$ cat src/rtl/riscv_defs.sv
// Shared RV32 definitions for the writeback slice: datapath width, WB source codes, load funct3 codes.
// No logic, so no latency.
// No handshake; constants only.
package riscv_defs;

  localparam int XLEN = 32;

  localparam logic [1:0] WB_SEL_ALU = 2'b00;
  localparam logic [1:0] WB_SEL_MEM = 2'b01;
  localparam logic [1:0] WB_SEL_PC4 = 2'b10;

  localparam logic [2:0] FUNCT3_LB  = 3'b000;
  localparam logic [2:0] FUNCT3_LH  = 3'b001;
  localparam logic [2:0] FUNCT3_LW  = 3'b010;
  localparam logic [2:0] FUNCT3_LBU = 3'b100;
  localparam logic [2:0] FUNCT3_LHU = 3'b101;

endpackage

$ cat src/rtl/load_align.sv
// Extracts and extends the addressed byte/halfword lane of a 32-bit memory read word.
// Purely combinational, zero cycles.
// No handshake; follows its inputs.
module load_align
  import riscv_defs::*;
(
  input  logic [31:0] rdata,
  input  logic [1:0]  off,
  input  logic [2:0]  funct3,
  output logic [31:0] data
);

  logic [7:0]  byte_lane;
  logic [15:0] half_lane;

  // Lane select; a misaligned halfword simply uses off[1] and ignores off[0].
  always_comb begin
    byte_lane = 8'(rdata >> {off, 3'b000});
    half_lane = off[1] ? rdata[31:16] : rdata[15:0];
    case (funct3)
      FUNCT3_LB:  data = {{24{byte_lane[7]}}, byte_lane};
      FUNCT3_LBU: data = {24'd0, byte_lane};
      FUNCT3_LH:  data = {{16{half_lane[15]}}, half_lane};
      FUNCT3_LHU: data = {16'd0, half_lane};
      default:    data = rdata;
    endcase
  end

endmodule

$ cat src/rtl/regfile_writeback.sv
// MEM/WB register plus writeback: selects source, drives RegFile write port, bypass hits, retire counter.
// Instruction captured at edge N drives rf_we during cycle N; RegFile commits at edge N+1.
// stall holds the WB register; a stalled instruction writes once and is retired at its release edge.
module regfile_writeback
  import riscv_defs::*;
#(
  parameter int XLEN  = 32,
  parameter int CNT_W = 32
) (
  input  logic             clk,
  input  logic             rst_n,
  input  logic             stall,
  input  logic             flush,
  input  logic             in_valid,
  input  logic             in_reg_write,
  input  logic [4:0]       in_rd,
  input  logic [1:0]       in_wb_sel,
  input  logic [2:0]       in_funct3,
  input  logic [XLEN-1:0]  in_alu_result,
  input  logic [XLEN-1:0]  in_pc_plus4,
  input  logic [XLEN-1:0]  mem_rdata,
  input  logic [4:0]       ex_ra1,
  input  logic [4:0]       ex_ra2,
  output logic             rf_we,
  output logic [4:0]       rf_wa,
  output logic [XLEN-1:0]  rf_wd,
  output logic             fwd1_hit,
  output logic             fwd2_hit,
  output logic             wb_is_load,
  output logic [CNT_W-1:0] instret
);

  logic            wb_valid;
  logic            wb_reg_write;
  logic [4:0]      wb_rd;
  logic [1:0]      wb_sel;
  logic [2:0]      wb_funct3;
  logic [XLEN-1:0] wb_alu_result;
  logic [XLEN-1:0] wb_pc_plus4;
  logic            done;
  logic            wr_cond;
  logic [31:0]     load_data;

  load_align u_load_align (
    .rdata  (mem_rdata[31:0]),
    .off    (wb_alu_result[1:0]),
    .funct3 (wb_funct3),
    .data   (load_data)
  );

  // WB register, write-once flag and retire counter; stall has priority over flush.
  // done only suppresses repeat writes; retirement is counted once, at the first non-stalled edge.
  always_ff @(posedge clk or negedge rst_n) begin
    if (!rst_n) begin
      wb_valid      <= 1'b0;
      wb_reg_write  <= 1'b0;
      wb_rd         <= 5'd0;
      wb_sel        <= WB_SEL_ALU;
      wb_funct3     <= 3'd0;
      wb_alu_result <= '0;
      wb_pc_plus4   <= '0;
      done          <= 1'b0;
      instret       <= '0;
    end else begin
      if (stall) begin
        if (wr_cond) done <= 1'b1;
      end else begin
        wb_valid      <= in_valid & ~flush;
        wb_reg_write  <= in_reg_write;
        wb_rd         <= in_rd;
        wb_sel        <= in_wb_sel;
        wb_funct3     <= in_funct3;
        wb_alu_result <= in_alu_result;
        wb_pc_plus4   <= in_pc_plus4;
        done          <= 1'b0;
      end
      if (wb_valid && !stall) instret <= instret + 1'b1;
    end
  end

  // Write port, source mux (reserved code falls back to ALU), bypass compares.
  always_comb begin
    wr_cond = wb_valid & wb_reg_write & (wb_rd != 5'd0) & ~done;
    rf_we   = wr_cond;
    rf_wa   = wb_rd;
    case (wb_sel)
      WB_SEL_MEM: rf_wd = XLEN'(load_data);
      WB_SEL_PC4: rf_wd = wb_pc_plus4;
      default:    rf_wd = wb_alu_result;
    endcase
    fwd1_hit   = wr_cond & (ex_ra1 == wb_rd);
    fwd2_hit   = wr_cond & (ex_ra2 == wb_rd);
    wb_is_load = wb_valid & (wb_sel == WB_SEL_MEM);
  end

endmodule

$ cat config.mk
export PLATFORM = ihp-sg13g2
export DESIGN_NAME = regfile_writeback
export DESIGN_NICKNAME = d
export VERILOG_FILES = /design/src/rtl/riscv_defs.sv /design/src/rtl/load_align.sv /design/src/rtl/regfile_writeback.sv
export SDC_FILE = /design/constraint.sdc
export NUM_CORES = 1
export LEC_CHECK = 0
export ABC_AREA = 1
export BUFFER_PORTS_ARGS = -buffer_cell sg13g2_buf_2
export CAP_MARGIN = 5
export CORE_ASPECT_RATIO = 1.25
export CORE_UTILIZATION = 56
export DETAILED_ROUTE_END_ITERATION = 8
export MAX_ROUTING_LAYER = Metal4
export PLACE_DENSITY = 0.89
export SKIP_CTS_REPAIR_TIMING = 1
export SLEW_MARGIN = 20
export SYNTH_ARGS = -nofsm -noshare
export SYNTH_HDL_FRONTEND = slang
export SYNTH_SLANG_ARGS = --single-unit
$ cat constraint.sdc
create_clock -name clk -period 2.9 [get_ports clk]
set_input_delay 0.58 -clock clk [delete_from_list [all_inputs] [get_ports clk]]
set_output_delay 0.58 -clock clk [all_outputs]
set_load 0.1 [all_outputs]
Word level (Yosys, flattened, before mapping)
Cells that the tools add are included.

storage, ports and cells
  flip-flop bits (word level) = 109
  logic and storage cells = 37
  input bits = 122
  output and inout bits = 73

operators by class
  add/sub/neg operators = 1
  bitwise gates (word level) = 9
  reduce and logical (&&, ||, !) cells = 4
  equality and inequality tests = 8
  shift-type cells = 1
  mux-type cells = 5

operators with widths
  kind                                            count
  one-hot mux 32 bit (4 select lines)             1
  one-hot mux 32 bit (2 select lines)             1
  adder 32 x 1 -> 32 bit (second input constant)  1
  right shift 32 x 5 -> 8 bit                     1
  2-to-1 mux 16 bit                               1
  == test 5 bit                                   2
  AND 1 bit                                       7
  == test 3 bit (second input constant)           2
  nonzero test 5 bit                              1
  == test 3 x 1 -> 1 bit (second input constant)  1
  zero test 3 bit                                 1
  == test 2 x 1 -> 1 bit (second input constant)  1
  == test 2 bit (second input constant)           1
  2-to-1 mux 1 bit                                2
  != test 2 x 1 -> 1 bit (second input constant)  1
  inverter 1 bit                                  2
  logical AND 1 bit                               1
  zero test 1 bit                                 1

Logic depth before layout (Yosys ltp)
Gate-level depths: netlist (run 1).

  depth in word-level cells = 5
  gate-level depth with buffers = 12
  mapped depth without buffers = 12

Modules after synthesis
From an unflattened synthesis (run 1), not the netlist that was laid out.

unflattened totals
  cell total of the unflattened synthesis = 605
  area total of the unflattened synthesis = 10,168.5 um2

by module, submodules not included
  module             sequential area each (um2)  area an instance (um2)  cells each  times used
  regfile_writeback  5,339.8                     8,963.7                 473         1
  load_align         0.0                         1,204.8                 132         1

Worst setup path before layout (run 1)
OpenSTA, ideal clock, no wires.

  kind = register to output
  start = register wb_rd[1] (netlist: rf_wa[1])
  end = output fwd1_hit
  buffers on the path = 0
  cell stages (with the launch flop) = 5
  required time = 2.320 ns
  arrival = 2.024 ns
  setup slack = 0.296 ns
  path through = dfrbpq_1 nor3_1 nand2_1 nand2_1 nor4_1

on the way
  word-level cells in the longest chain between the ends = 4
  elaborated cells between the ends (all ways) = 5
  those cells by class = 1 x eq/ne; 3 x bitwise; 1 x reduce/logical

ends and longest elaborated chain
  element                  line                     source
  start, declared          regfile_writeback.sv:35  logic [4:0] wb_rd;
  start signal, assigned   regfile_writeback.sv:70  wb_rd <= in_rd;
  nonzero test 5 bit       regfile_writeback.sv:83  wr_cond = wb_valid & wb_reg_write & (wb_rd != 5'd0) & ~done;
  AND 1 bit (2 in series)  regfile_writeback.sv:83
  AND 1 bit *              regfile_writeback.sv:91  fwd1_hit = wr_cond & (ex_ra1 == wb_rd);
  end, declared            regfile_writeback.sv:27  output logic fwd1_hit,

Every way passes the cells marked *; elsewhere a longest branch is shown, timed or not.

Worst setup path after layout (run 1)
  start = register wb_funct3[1]
  end = output rf_wd[24]

on the way
  word-level cells in the longest chain between the ends = 3
  elaborated cells between the ends (all ways) = 6
  those cells by class = 3 x eq/ne; 2 x mux; 1 x reduce/logical

ends and longest elaborated chain
  element                                      line                     source
  start, declared                              regfile_writeback.sv:37  logic [2:0] wb_funct3;
  start signal, assigned                       regfile_writeback.sv:72  wb_funct3 <= in_funct3;
  == test 3 bit, or another cell as far along  load_align.sv:20         case (funct3)
  one-hot mux 32 bit (4 select lines) *        load_align.sv:20
  one-hot mux 32 bit (2 select lines) *        regfile_writeback.sv:86  case (wb_sel)
  end, declared                                regfile_writeback.sv:26  output logic [XLEN-1:0] rf_wd,

Marks and branches as above.

==> results of run 1 <==
==> power breakdown <==
part	switching [W]	internal (W)
Combinational	0.000665	0.000253
Clock	0.000407	0.000829
Sequential	0.0000659	0.00216
==> cell usage after synthesis <==
| cell | number | area [µm²] |
|---|---|---|
| and2_1 | 1 | 9.07 |
| nand2b_1 | 14 | 127 |
| a21oi_1 | 32 | 290 |
| buf_1 | 26 | 189 |
| nand3b_1 | 2 | 25.4 |
| nor2_1 | 29 | 210 |
| nand3_1 | 12 | 109 |
| a221oi_1 | 2 | 29.0 |
| inv_1 | 49 | 267 |
| nand2_1 | 60 | 435 |
| inv_4 | 1 | 10.9 |
| o21ai_1 | 26 | 236 |
| nor2b_1 | 12 | 109 |
| nor3_2 | 4 | 65.3 |
| and3_1 | 6 | 76.2 |
| xor2_1 | 13 | 189 |
| nor4_1 | 4 | 43.5 |
| xnor2_1 | 19 | 276 |
| nor3_1 | 3 | 27.2 |
| mux2_1 | 76 | 1380 |
| dfrbpq_1 | 109 | 5340 |
| nand4_1 | 4 | 43.5 |
| a22oi_1 | 40 | 434 |
==> state kept, by name, summed over array words and instances (netlist names) <==
| register | cells |
|---|---|
| wb_pc_plus4 | 32 |
| wb_reg_write | 1 |
| wb_alu_result | 32 |
| rf_wa | 5 |
| done | 1 |
| instret | 32 |
| wb_sel | 2 |
| wb_funct3 | 3 |
| wb_valid | 1 |
==> layout make-up <==
type | instances | area [µm²]
clock buffers | 17 | 749
inverters | 50 | 278
fillers | 710 | 4400
flip-flops and latches | 109 | 5340
clock inverters | 3 | 16.3
repair buffers | 245 | 2130
multi-input cells | 359 | 4120
==> critical path: cells and delay by family (launching register included) <==
kind / cells / cell delay [ps]
flops: 1 / 190
buf+inv: 4 / 620
simple gates: 5 / 730
compound gates: 2 / 290
==> stage by stage <==
stage,std cells,area (µm²),utilization (%)
2_1_floorplan,544,9920,-
3_3_place_gp,763,11900,69.7
3_5_place_dp,763,11900,69.7
4_1_cts,783,12600,74.2
5_1_grt,783,12600,74.2
6_report,783,12600,74.2
==> worst max path at each step <==
stage	start	end	slack, ps	cells past startpoint
final	wb_funct3[1]$_DFFE_PN0N_	rf_wd[24]	200	11
after global routing	wb_funct3[1]$_DFFE_PN0N_	rf_wd[24]	40	11
after CTS	wb_funct3[1]$_DFFE_PN0N_	rf_wd[24]	210	11
after detailed placement	stall	instret[28]$_DFFE_PN0P_	300	13
after global placement	stall	instret[28]$_DFFE_PN0P_	460	13
after floorplan	rf_wa[1]$_DFFE_PN0N_	fwd1_hit	300	4
==> layer usage <==
metal	global-route usage, %	up-vias	part of all wire [%]
Metal5	-	-	0
Metal4	0.258	0	4.8
Metal3	16.8	209	43
Metal2	29.2	2237	53
Metal1	-	2423	-
==> cells by family (layout without fill, tap and decap cells) <==
| kind of cell | count (synthesis) | after routing | share of synthesized area [%] |
|---|---|---|---|
| AND/OR/NAND/NOR | 151 | 151 | 12.9 |
| flip-flops | 109 | 109 | 53.8 |
| AO/OA/AOI/OAI | 100 | 100 | 9.97 |
| multiplexers | 76 | 76 | 13.9 |
| buffers and inverters | 76 | 315 | 4.70 |
| XOR/XNOR | 32 | 32 | 4.68 |
==> placed cells by master (no fill, tap or decap) <==
cell type	instances
a22oi_1	40
nor2b_1	12
buf_1	51
nand2b_1	14
nor4_1	4
nor3_2	4
a21oi_1	32
dfrbpq_1	109
nand3_1	12
nor3_1	3
buf_2	194
xnor2_1	19
nand3b_1	2
and3_1	6
inv_4	1
and2_1	1
nand2_1	60
nand4_1	4
mux2_1	76
a221oi_1	2
buf_16	16
inv_1	52
nor2_1	29
buf_8	1
o21ai_1	26
xor2_1	13
==> reports/qor.csv, run 1 <==
stage,metric,value,unit
routing,drcViolationCount,0,
global_route,grt_usage,15.5,%
synth,syn_area,0.00992,mm²
routing,post_drt_wl_per_cell,30.1,µm
synth,syn_inst,544,
timing,fanout_violations,1,
timing,fmax,370,MHz
timing,fin_crit_sh,93.1,%
floorplan,start_util,58.3,%
critical_path,cp_max_fo,8,
outcome,outcome,"complete, but fails checks",
critical_path,slowest_stage,nor2_1,
hold_path,whs_endpoint,instret[30]$_DFFE_PN0P_,
clock_network,clkLatencyLatePin,300,ps
timing,tightest_slew,381,ps
clock_network,cts_buffer_depth,2,
critical_path,crit_chain,buf_1 > nor2_1 > inv_1 > nor2_1 > a22oi_1 > nand2b_1 > nand2_1 > buf_1 > o21ai_1 > nand2_1 > buf_2,
routing,metal2_length,12.4,mm
placed_design,preCtsSetupSlack,304,ps
floorplan,dieWidth,154,µm
hold_path,hold-path-cell-count,1,
critical_path,reg2reg_depth,11,
critical_path,reg2reg_from,instret[0]$_DFFE_PN0P_,
outcome,violations,max-fanout violations,
hold_path,min-delay-start,instret[30]$_DFFE_PN0P_,
global_route,antenna_found_initial,0,
critical_path,cp-start-kind,register,
timing,worst_slack,200,ps
routing,via_per_inst,6.22,
clock_network,cts_tree,done,
synth,yosys.cell_types.count,23,
routing,drt_first_pass_iters,5,
timing,slew_viol_final,0,
critical_path,crit_required,2320,ps
routing,wl_metal3,10.1,mm
hold_path,min_path_type,reg -> reg,
clock_network,htree_levels,4,
critical_path,rrSetupSlack,670,ps
clock_network,cts.clk_slew.worst_paths,30,ps
flow_run,maxCapViolCount,0,
layout,diodes,0,
synth,yosysSeqAreaShare,53.8,%
timing,min_period,2700,ps
critical_path,arrival,2120,ps
routing,drt_iter0_drc,338,
floorplan,num_rows,38,
routing,wirelength,23.6,mm
floorplan,nWellTaps,0,
power_and_ir_drop,ir_drop,0.00690,V
critical_path,cp-end-kind,output pin,
synth,yosys_warnings,1,
global_route,grt_pass1_wl,35.7,mm
routing,drtAntennaViolNets,0,
timing,hold_viol_final,0,
critical_path,crit_type,reg -> out,
timing,fin_setup_tns,0,ps
synth,syn-num-nets,666,
timing,hold_slack,297,ps
power_and_ir_drop,p_total,0.00438,W
routing,wl_metal4,1.13,mm
floorplan,die_area,0.0283,mm²
clock_network,cts_root_buffer,buf_8,
clock_network,numCtsBuffers,17,
layout,drive_gt1_share,27.6,%
power_and_ir_drop,power.density,347,mW/mm²
timing,relSlewSlack,84.8,%
power_and_ir_drop,leakage,378,nW
placed_design,port_buffers,194,
floorplan,pin_count,195,
global_route,grt_max_degree,17,
clock_network,clock_sinks,109,
critical_path,worstReg2RegEnd,instret[28]$_DFFE_PN0P_,
timing,setup_viol,0,
global_route,grt_overflow,0,
synth,syn_avg_cell_area,18.2,µm²
layout,nNetsFinal,904,
timing,rsz0062_at_grt,false,
floorplan,dieHeight,184,µm
synth,ys_ff_latch,109,
timing,fin_skew,9.91,ps
placed_design,dp_hpwl,19.6,mm
routing,vias,4869,
critical_path,critPathMaxStageDelay,300,ps
floorplan,core-area,0.0170,mm²
global_route,grt_pass1_vias,4995,
placed_design,place_congestion,0.706,
layout,syn2layout_area_growth,27.3,%
(Power assumes the default switching activity.)
==> run 2, diff against run 1 <==
--- a/config.mk
+++ b/config.mk
@@ -13,6 +13,7 @@
 export DETAILED_ROUTE_END_ITERATION = 8
 export MAX_ROUTING_LAYER = Metal4
 export PLACE_DENSITY = 0.89
+export REMOVE_ABC_BUFFERS = 1
 export SKIP_CTS_REPAIR_TIMING = 1
 export SLEW_MARGIN = 20
 export SYNTH_ARGS = -nofsm -noshare
==> reports/qor.csv, run 2 (synthesis results as in run 1) <==
stage,metric,value,unit,change
outcome,outcome,"complete, but fails checks",,
outcome,violations,max-fanout violations,,
routing,wl_metal4,1.06,mm,-6.1%
power_and_ir_drop,power.density,348,mW/mm²,+0.12%
routing,wirelength,23.9,mm,+1.1%
routing,post_drt_wl_per_cell,30.5,µm,+1.3%
floorplan,dieHeight,184,µm,unchanged
clock_network,cts.clk_slew.worst_paths,30,ps,about the same
critical_path,cp-end-kind,output pin,,
routing,vias,4776,,-1.9%
floorplan,num_rows,38,,unchanged
hold_path,hold-path-cell-count,1,,unchanged
critical_path,cp-start-kind,register,,
critical_path,crit_required,2320,ps,about the same
power_and_ir_drop,p_total,0.00439,W,about the same
layout,diodes,0,,unchanged
timing,fin_setup_tns,0,ps,unchanged
global_route,grt_overflow,0,,unchanged
clock_network,htree_levels,4,,unchanged
routing,via_per_inst,6.11,,-1.8%
layout,drive_gt1_share,27.7,%,+0.16 points
hold_path,whs_endpoint,instret[15]$_DFFE_PN0P_,,
floorplan,dieWidth,154,µm,unchanged
timing,fanout_violations,1,,unchanged
timing,relSlewSlack,84.5,%,-0.25 points
global_route,grt_pass1_vias,5014,,+0.38%
clock_network,cts_buffer_depth,2,,unchanged
layout,final_common_cell,buf_2,,
routing,drt_first_pass_iters,4,,-1
hold_path,min-delay-start,instret[15]$_DFFE_PN0P_,,
routing,wl_metal3,10.4,mm,+3.7%
timing,tightest_slew,387,ps,+6.19 ps
floorplan,die_area,0.0283,mm²,unchanged
power_and_ir_drop,leakage,373,nW,-1.4%
timing,hold_slack,295,ps,-2.07 ps
timing,rsz0062_at_grt,false,,
global_route,antenna_found_initial,0,,unchanged
floorplan,core-area,0.0170,mm²,unchanged
critical_path,rrSetupSlack,650,ps,-20 ps
timing,hold_viol_final,0,,unchanged
critical_path,arrival,1970,ps,-150 ps
critical_path,reg2reg_depth,10,,-1
routing,drtAntennaViolNets,0,,unchanged
critical_path,worstReg2RegEnd,instret[28]$_DFFE_PN0P_,,
clock_network,clock_sinks,109,,unchanged
placed_design,place_congestion,0.692,,-2.1%
floorplan,pin_count,195,,unchanged
layout,fin_area,0.0126,mm²,about the same
placed_design,dp_hpwl,19.9,mm,+1.6%
global_route,grt_usage,15.7,%,+0.19 points
layout,seqCellArea,0.00534,mm²,unchanged
placed_design,port_buffers,194,,unchanged
timing,fmax,393,MHz,+6.0%
timing,fin_crit_sh,87.8,%,-5.3 points
clock_network,cts_tree,done,,
clock_network,cts_root_buffer,buf_8,,
power_and_ir_drop,ir_drop,0.00353,V,-49%
floorplan,nWellTaps,0,,unchanged
critical_path,reg2reg_from,instret[0]$_DFFE_PN0P_,,
layout,multi_input_comb_area,0.00412,mm²,unchanged
layout,fillCellCount,722,,+1.7%
placed_design,placed_cell_area,0.0119,mm²,about the same
floorplan,start_util,58.3,%,unchanged
clock_network,numCtsBuffers,17,,unchanged
critical_path,crit_type,reg -> out,,
routing,drt_iter0_drc,306,,-9.5%
layout,reg_top3,"instret: 32 flops, wb_alu_result: 32 flops, wb_pc_plus4: 32 flops",,
layout,final_cell_mix,"buf_2, dfrbpq_1, mux2_1",,
timing,setup_viol,0,,unchanged
hold_path,min_path_type,reg -> reg,,
clock_network,clkLatencyLatePin,290,ps,about the same
timing,fin_skew,1.68,ps,-8.23 ps
routing,metal2_length,12.4,mm,-0.30%
routing,drcViolationCount,0,,unchanged
global_route,grt_pass1_wl,36.3,mm,+1.6%
layout,syn2layout_area_growth,27.2,%,about the same
layout,nNetsFinal,903,,-0.11%
timing,slew_viol_final,0,,unchanged
timing,min_period,2550,ps,-154 ps
global_route,grt_max_degree,17,,unchanged
flow_run,maxCapViolCount,0,,unchanged
critical_path,cp_max_fo,8,,unchanged
==> run 2: cell count changes in the layout (fill, tap and decap cells not counted) <==
| cell | before | now |
|---|---|---|
| buf_1 | 51 | 49 |
| buf_2 | 194 | 195 |
==> run 2: worst max path at each step <==
stage	depth (start not counted)	startpoint	end	slack (ps)
6_report	9	wb_sel[0]$_DFFE_PN0N_	rf_wd[31]	350
5_1_grt	9	wb_sel[0]$_DFFE_PN0N_	rf_wd[31]	190
4_1_cts	9	wb_sel[0]$_DFFE_PN0N_	rf_wd[31]	360
3_5_place_dp	12	stall	instret[28]$_DFFE_PN0P_	250
3_3_place_gp	13	stall	instret[28]$_DFFE_PN0P_	360
2_1_floorplan	4	rf_wa[1]$_DFFE_PN0N_	fwd1_hit	300
==> run 2: cell type report <==
cell class              count  area share (%)
multi-input cells         359            32.6
clock inverters             3           0.129
repair buffers            244            16.8
flip-flops and latches    109            42.3
clock buffers              17            5.94
inverters                  50            2.20
==> run 2: power breakdown <==
| part | total [W] | switching, W | internal [W] |
|---|---|---|---|
| registers | 0.00223 | 0.0000667 | 0.00216 |
| logic | 0.000918 | 0.000665 | 0.000253 |
| clock network | 0.00124 | 0.000410 | 0.000828 |
| total | 0.00439 | 0.00114 | 0.00324 |
==> run 2: metrics by stage <==
| stage | instances | utilization, % | setup slack (ps) |
|---|---|---|---|
| after global routing | 782 | 74.1 | 195 |
| after detailed placement | 762 | 69.6 | 249 |
| after floorplan | 518 | - | 296 |
| after CTS | 782 | 74.1 | 359 |
| final | 782 | 74.1 | 354 |
| after global placement | 762 | 69.6 | 363 |
==> run 2: metal layers <==
| metal | track usage [%] | up-vias | share of wire (%) |
|---|---|---|---|
| Metal3 | 17.1 | 191 | 44 |
| Metal1 | - | 2422 | - |
| Metal5 | - | - | 0 |
| Metal2 | 29.4 | 2163 | 52 |
| Metal4 | 0.194 | 0 | 4.4 |
==> run 2: critical path, cell delays in order, from the launching register on <==
cell      delay, ps
dfrbpq_1        170
inv_1            50
nand2_1          80
inv_1           140
nor2_1          350
buf_1           280
buf_1           200
a22oi_1         110
nand2_1          70
buf_2           220
==> run 3, diff against run 2 <==
--- a/config.mk
+++ b/config.mk
@@ -12,7 +12,7 @@
 export CORE_UTILIZATION = 56
 export DETAILED_ROUTE_END_ITERATION = 8
 export MAX_ROUTING_LAYER = Metal4
-export PLACE_DENSITY = 0.89
+export PLACE_DENSITY = 0.91
 export REMOVE_ABC_BUFFERS = 1
 export SKIP_CTS_REPAIR_TIMING = 1
 export SLEW_MARGIN = 20
==> reports/qor.csv, run 3 (synthesis results as in run 1) <==
stage,metric,value,unit,change
clock_network,cts_tree,done,,
power_and_ir_drop,sw_frac_of_total,25.9,%,-0.096 points
layout,final_common_cell,buf_2,,
clock_network,cts_buffer_depth,2,,unchanged
critical_path,cp_max_fo,8,,unchanged
floorplan,dieWidth,154,µm,unchanged
flow_run,maxCapViolCount,0,,unchanged
power_and_ir_drop,p_total,0.00438,W,about the same
placed_design,dp_hpwl,19.7,mm,-1.1%
critical_path,crit_required,2320,ps,about the same
timing,relSlewSlack,81.7,%,-2.8 points
floorplan,dieHeight,184,µm,unchanged
critical_path,cp-start-kind,register,,
hold_path,hold-path-cell-count,1,,unchanged
timing,setup_viol,0,,unchanged
clock_network,numCtsBuffers,17,,unchanged
timing,fmax,388,MHz,-1.3%
power_and_ir_drop,p_sw,0.00114,W,-0.46%
timing,tightest_slew,458,ps,+70.3 ps
clock_network,cts_root_buffer,buf_8,,
layout,nNetsFinal,904,,+0.11%
power_and_ir_drop,pwr-share-comb,20.9,%,about the same
power_and_ir_drop,p_clk_share,28.2,%,about the same
critical_path,critPathMaxStageDelay,400,ps,+50 ps
layout,reg_top3,"instret: 32 flops, wb_alu_result: 32 flops, wb_pc_plus4: 32 flops",,
floorplan,start_util,58.3,%,unchanged
timing,fin_crit_sh,89.0,%,+1.2 points
layout,diodes,0,,unchanged
critical_path,crit_chain,inv_1 > nand2_1 > inv_1 > nor2_1 > buf_2 > buf_1 > a22oi_1 > nand2_1 > buf_2,,
routing,via_per_inst,6.04,,-1.2%
outcome,outcome,"complete, but fails checks",,
routing,vias,4726,,-1.0%
power_and_ir_drop,power.density,347,mW/mm²,-0.18%
global_route,antenna_found_initial,0,,unchanged
routing,top_layer_used,Metal4,,
timing,slew_viol_final,0,,unchanged
clock_network,cts.clk_slew.worst_paths,30,ps,about the same
routing,drcViolationCount,0,,unchanged
routing,wl_metal3,10.5,mm,+1.1%
global_route,grt_usage,15.6,%,-0.088 points
power_and_ir_drop,intPower,0.00325,W,about the same
global_route,grt_overflow,0,,unchanged
floorplan,die_area,0.0283,mm²,unchanged
timing,min_period,2580,ps,+33.5 ps
clock_network,clkLatencyLatePin,300,ps,about the same
placed_design,place_congestion,0.727,,+5.1%
timing,hold_viol_final,0,,unchanged
layout,final_cell_mix,"buf_2, dfrbpq_1, mux2_1",,
floorplan,core-area,0.0170,mm²,unchanged
critical_path,arrival,2000,ps,+30 ps
hold_path,min_path_type,reg -> reg,,
critical_path,crit_type,reg -> out,,
clock_network,htree_levels,4,,unchanged
timing,rsz0062_at_grt,false,,
power_and_ir_drop,ir_drop,0.00388,V,+10%
clock_network,clock_sinks,109,,unchanged
routing,post_drt_wl_per_cell,30.3,µm,-0.58%
critical_path,cp.depth,9,,unchanged
routing,wirelength,23.8,mm,-0.45%
timing,fin_skew,4.82,ps,+3.14 ps
critical_path,reg2reg_depth,9,,-1
routing,drt_iter0_drc,339,,+11%
routing,drt_first_pass_iters,4,,unchanged
critical_path,cp-end-kind,output pin,,
layout,drive_gt1_share,28.0,%,+0.22 points
power_and_ir_drop,leakage,381,nW,+2.2%
layout,syn2layout_area_growth,27.3,%,about the same
power_and_ir_drop,power_frac_seq,50.9,%,about the same
critical_path,slowest_stage,nor2_1,,
outcome,violations,max-fanout violations,,
global_route,grt_max_degree,17,,unchanged
placed_design,port_buffers,194,,unchanged
global_route,grt_pass1_wl,35.7,mm,-1.4%
timing,fin_setup_tns,0,ps,unchanged
routing,metal2_length,12.6,mm,+1.7%
critical_path,cp.buffers_inverters,5,,unchanged
floorplan,pin_count,195,,unchanged
floorplan,nWellTaps,0,,unchanged
routing,wl_metal4,631,µm,-40%
routing,drtAntennaViolNets,0,,unchanged
global_route,grt_pass1_vias,4972,,-0.84%
critical_path,cp_top_family,buffers and inverters,,
timing,fanout_violations,1,,unchanged
floorplan,num_rows,38,,unchanged
==> run 3: cell count changes in the layout (fill, tap and decap cells not counted) <==
cell	change
buf_1	-1
buf_2	+2
==> run 3: cell type report <==
class,count,area (µm²)
Sequential cell,109,5340
Fill cell,697,4400
Multi-Input combinational cell,359,4120
Timing Repair Buffer,245,2140
Clock buffer,17,749
Inverter,50,278
Clock inverter,3,16.3
==> run 3: layer usage <==
metal | vias up | GRT usage [%]
Metal1 | 2421 | -
Metal2 | 2175 | 28.8
Metal3 | 130 | 17.4
Metal4 | 0 | 0.178
Metal5 | - | -
==> run 3: final timing paths <==
check,startpoint,slack (ps),to
worst max-delay path,wb_sel[0]$_DFFE_PN0N_,320,rf_wd[31]
worst min-delay path,instret[31]$_DFFE_PN0P_,290,instret[31]$_DFFE_PN0P_
worst max register to register,instret[0]$_DFFE_PN0P_,690,instret[27]$_DFFE_PN0P_
worst min register to register,instret[31]$_DFFE_PN0P_,290,instret[31]$_DFFE_PN0P_
max in group asynchronous,rst_n,1630,wb_alu_result[9]$_DFFE_PN0N_
min in group asynchronous,rst_n,540,wb_alu_result[0]$_DFFE_PN0N_
==> run 3: power by group through the flow <==
| stage | Clock [W] | Combinational (W) | Sequential [W] |
|---|---|---|---|
| after floorplan | 0 | 0.000509 | 0.00236 |
| after global placement | 0 | 0.000896 | 0.00224 |
| after detailed placement | 0 | 0.000909 | 0.00225 |
| after CTS | 0.00125 | 0.000915 | 0.00223 |
| after global routing | 0.00130 | 0.000957 | 0.00224 |
| final | 0.00124 | 0.000916 | 0.00223 |
==> run 3: per-stage QoR <==
stage	util [%]	cell area [µm²]	setup slack, ps	instances	hold slack, ps
6_report	74.2	12600	320	783	289
3_3_place_gp	69.7	11900	369	763	271
5_1_grt	74.2	12600	208	783	303
2_1_floorplan	-	9730	296	518	270
4_1_cts	74.2	12600	319	783	290
3_5_place_dp	69.7	11900	225	763	286
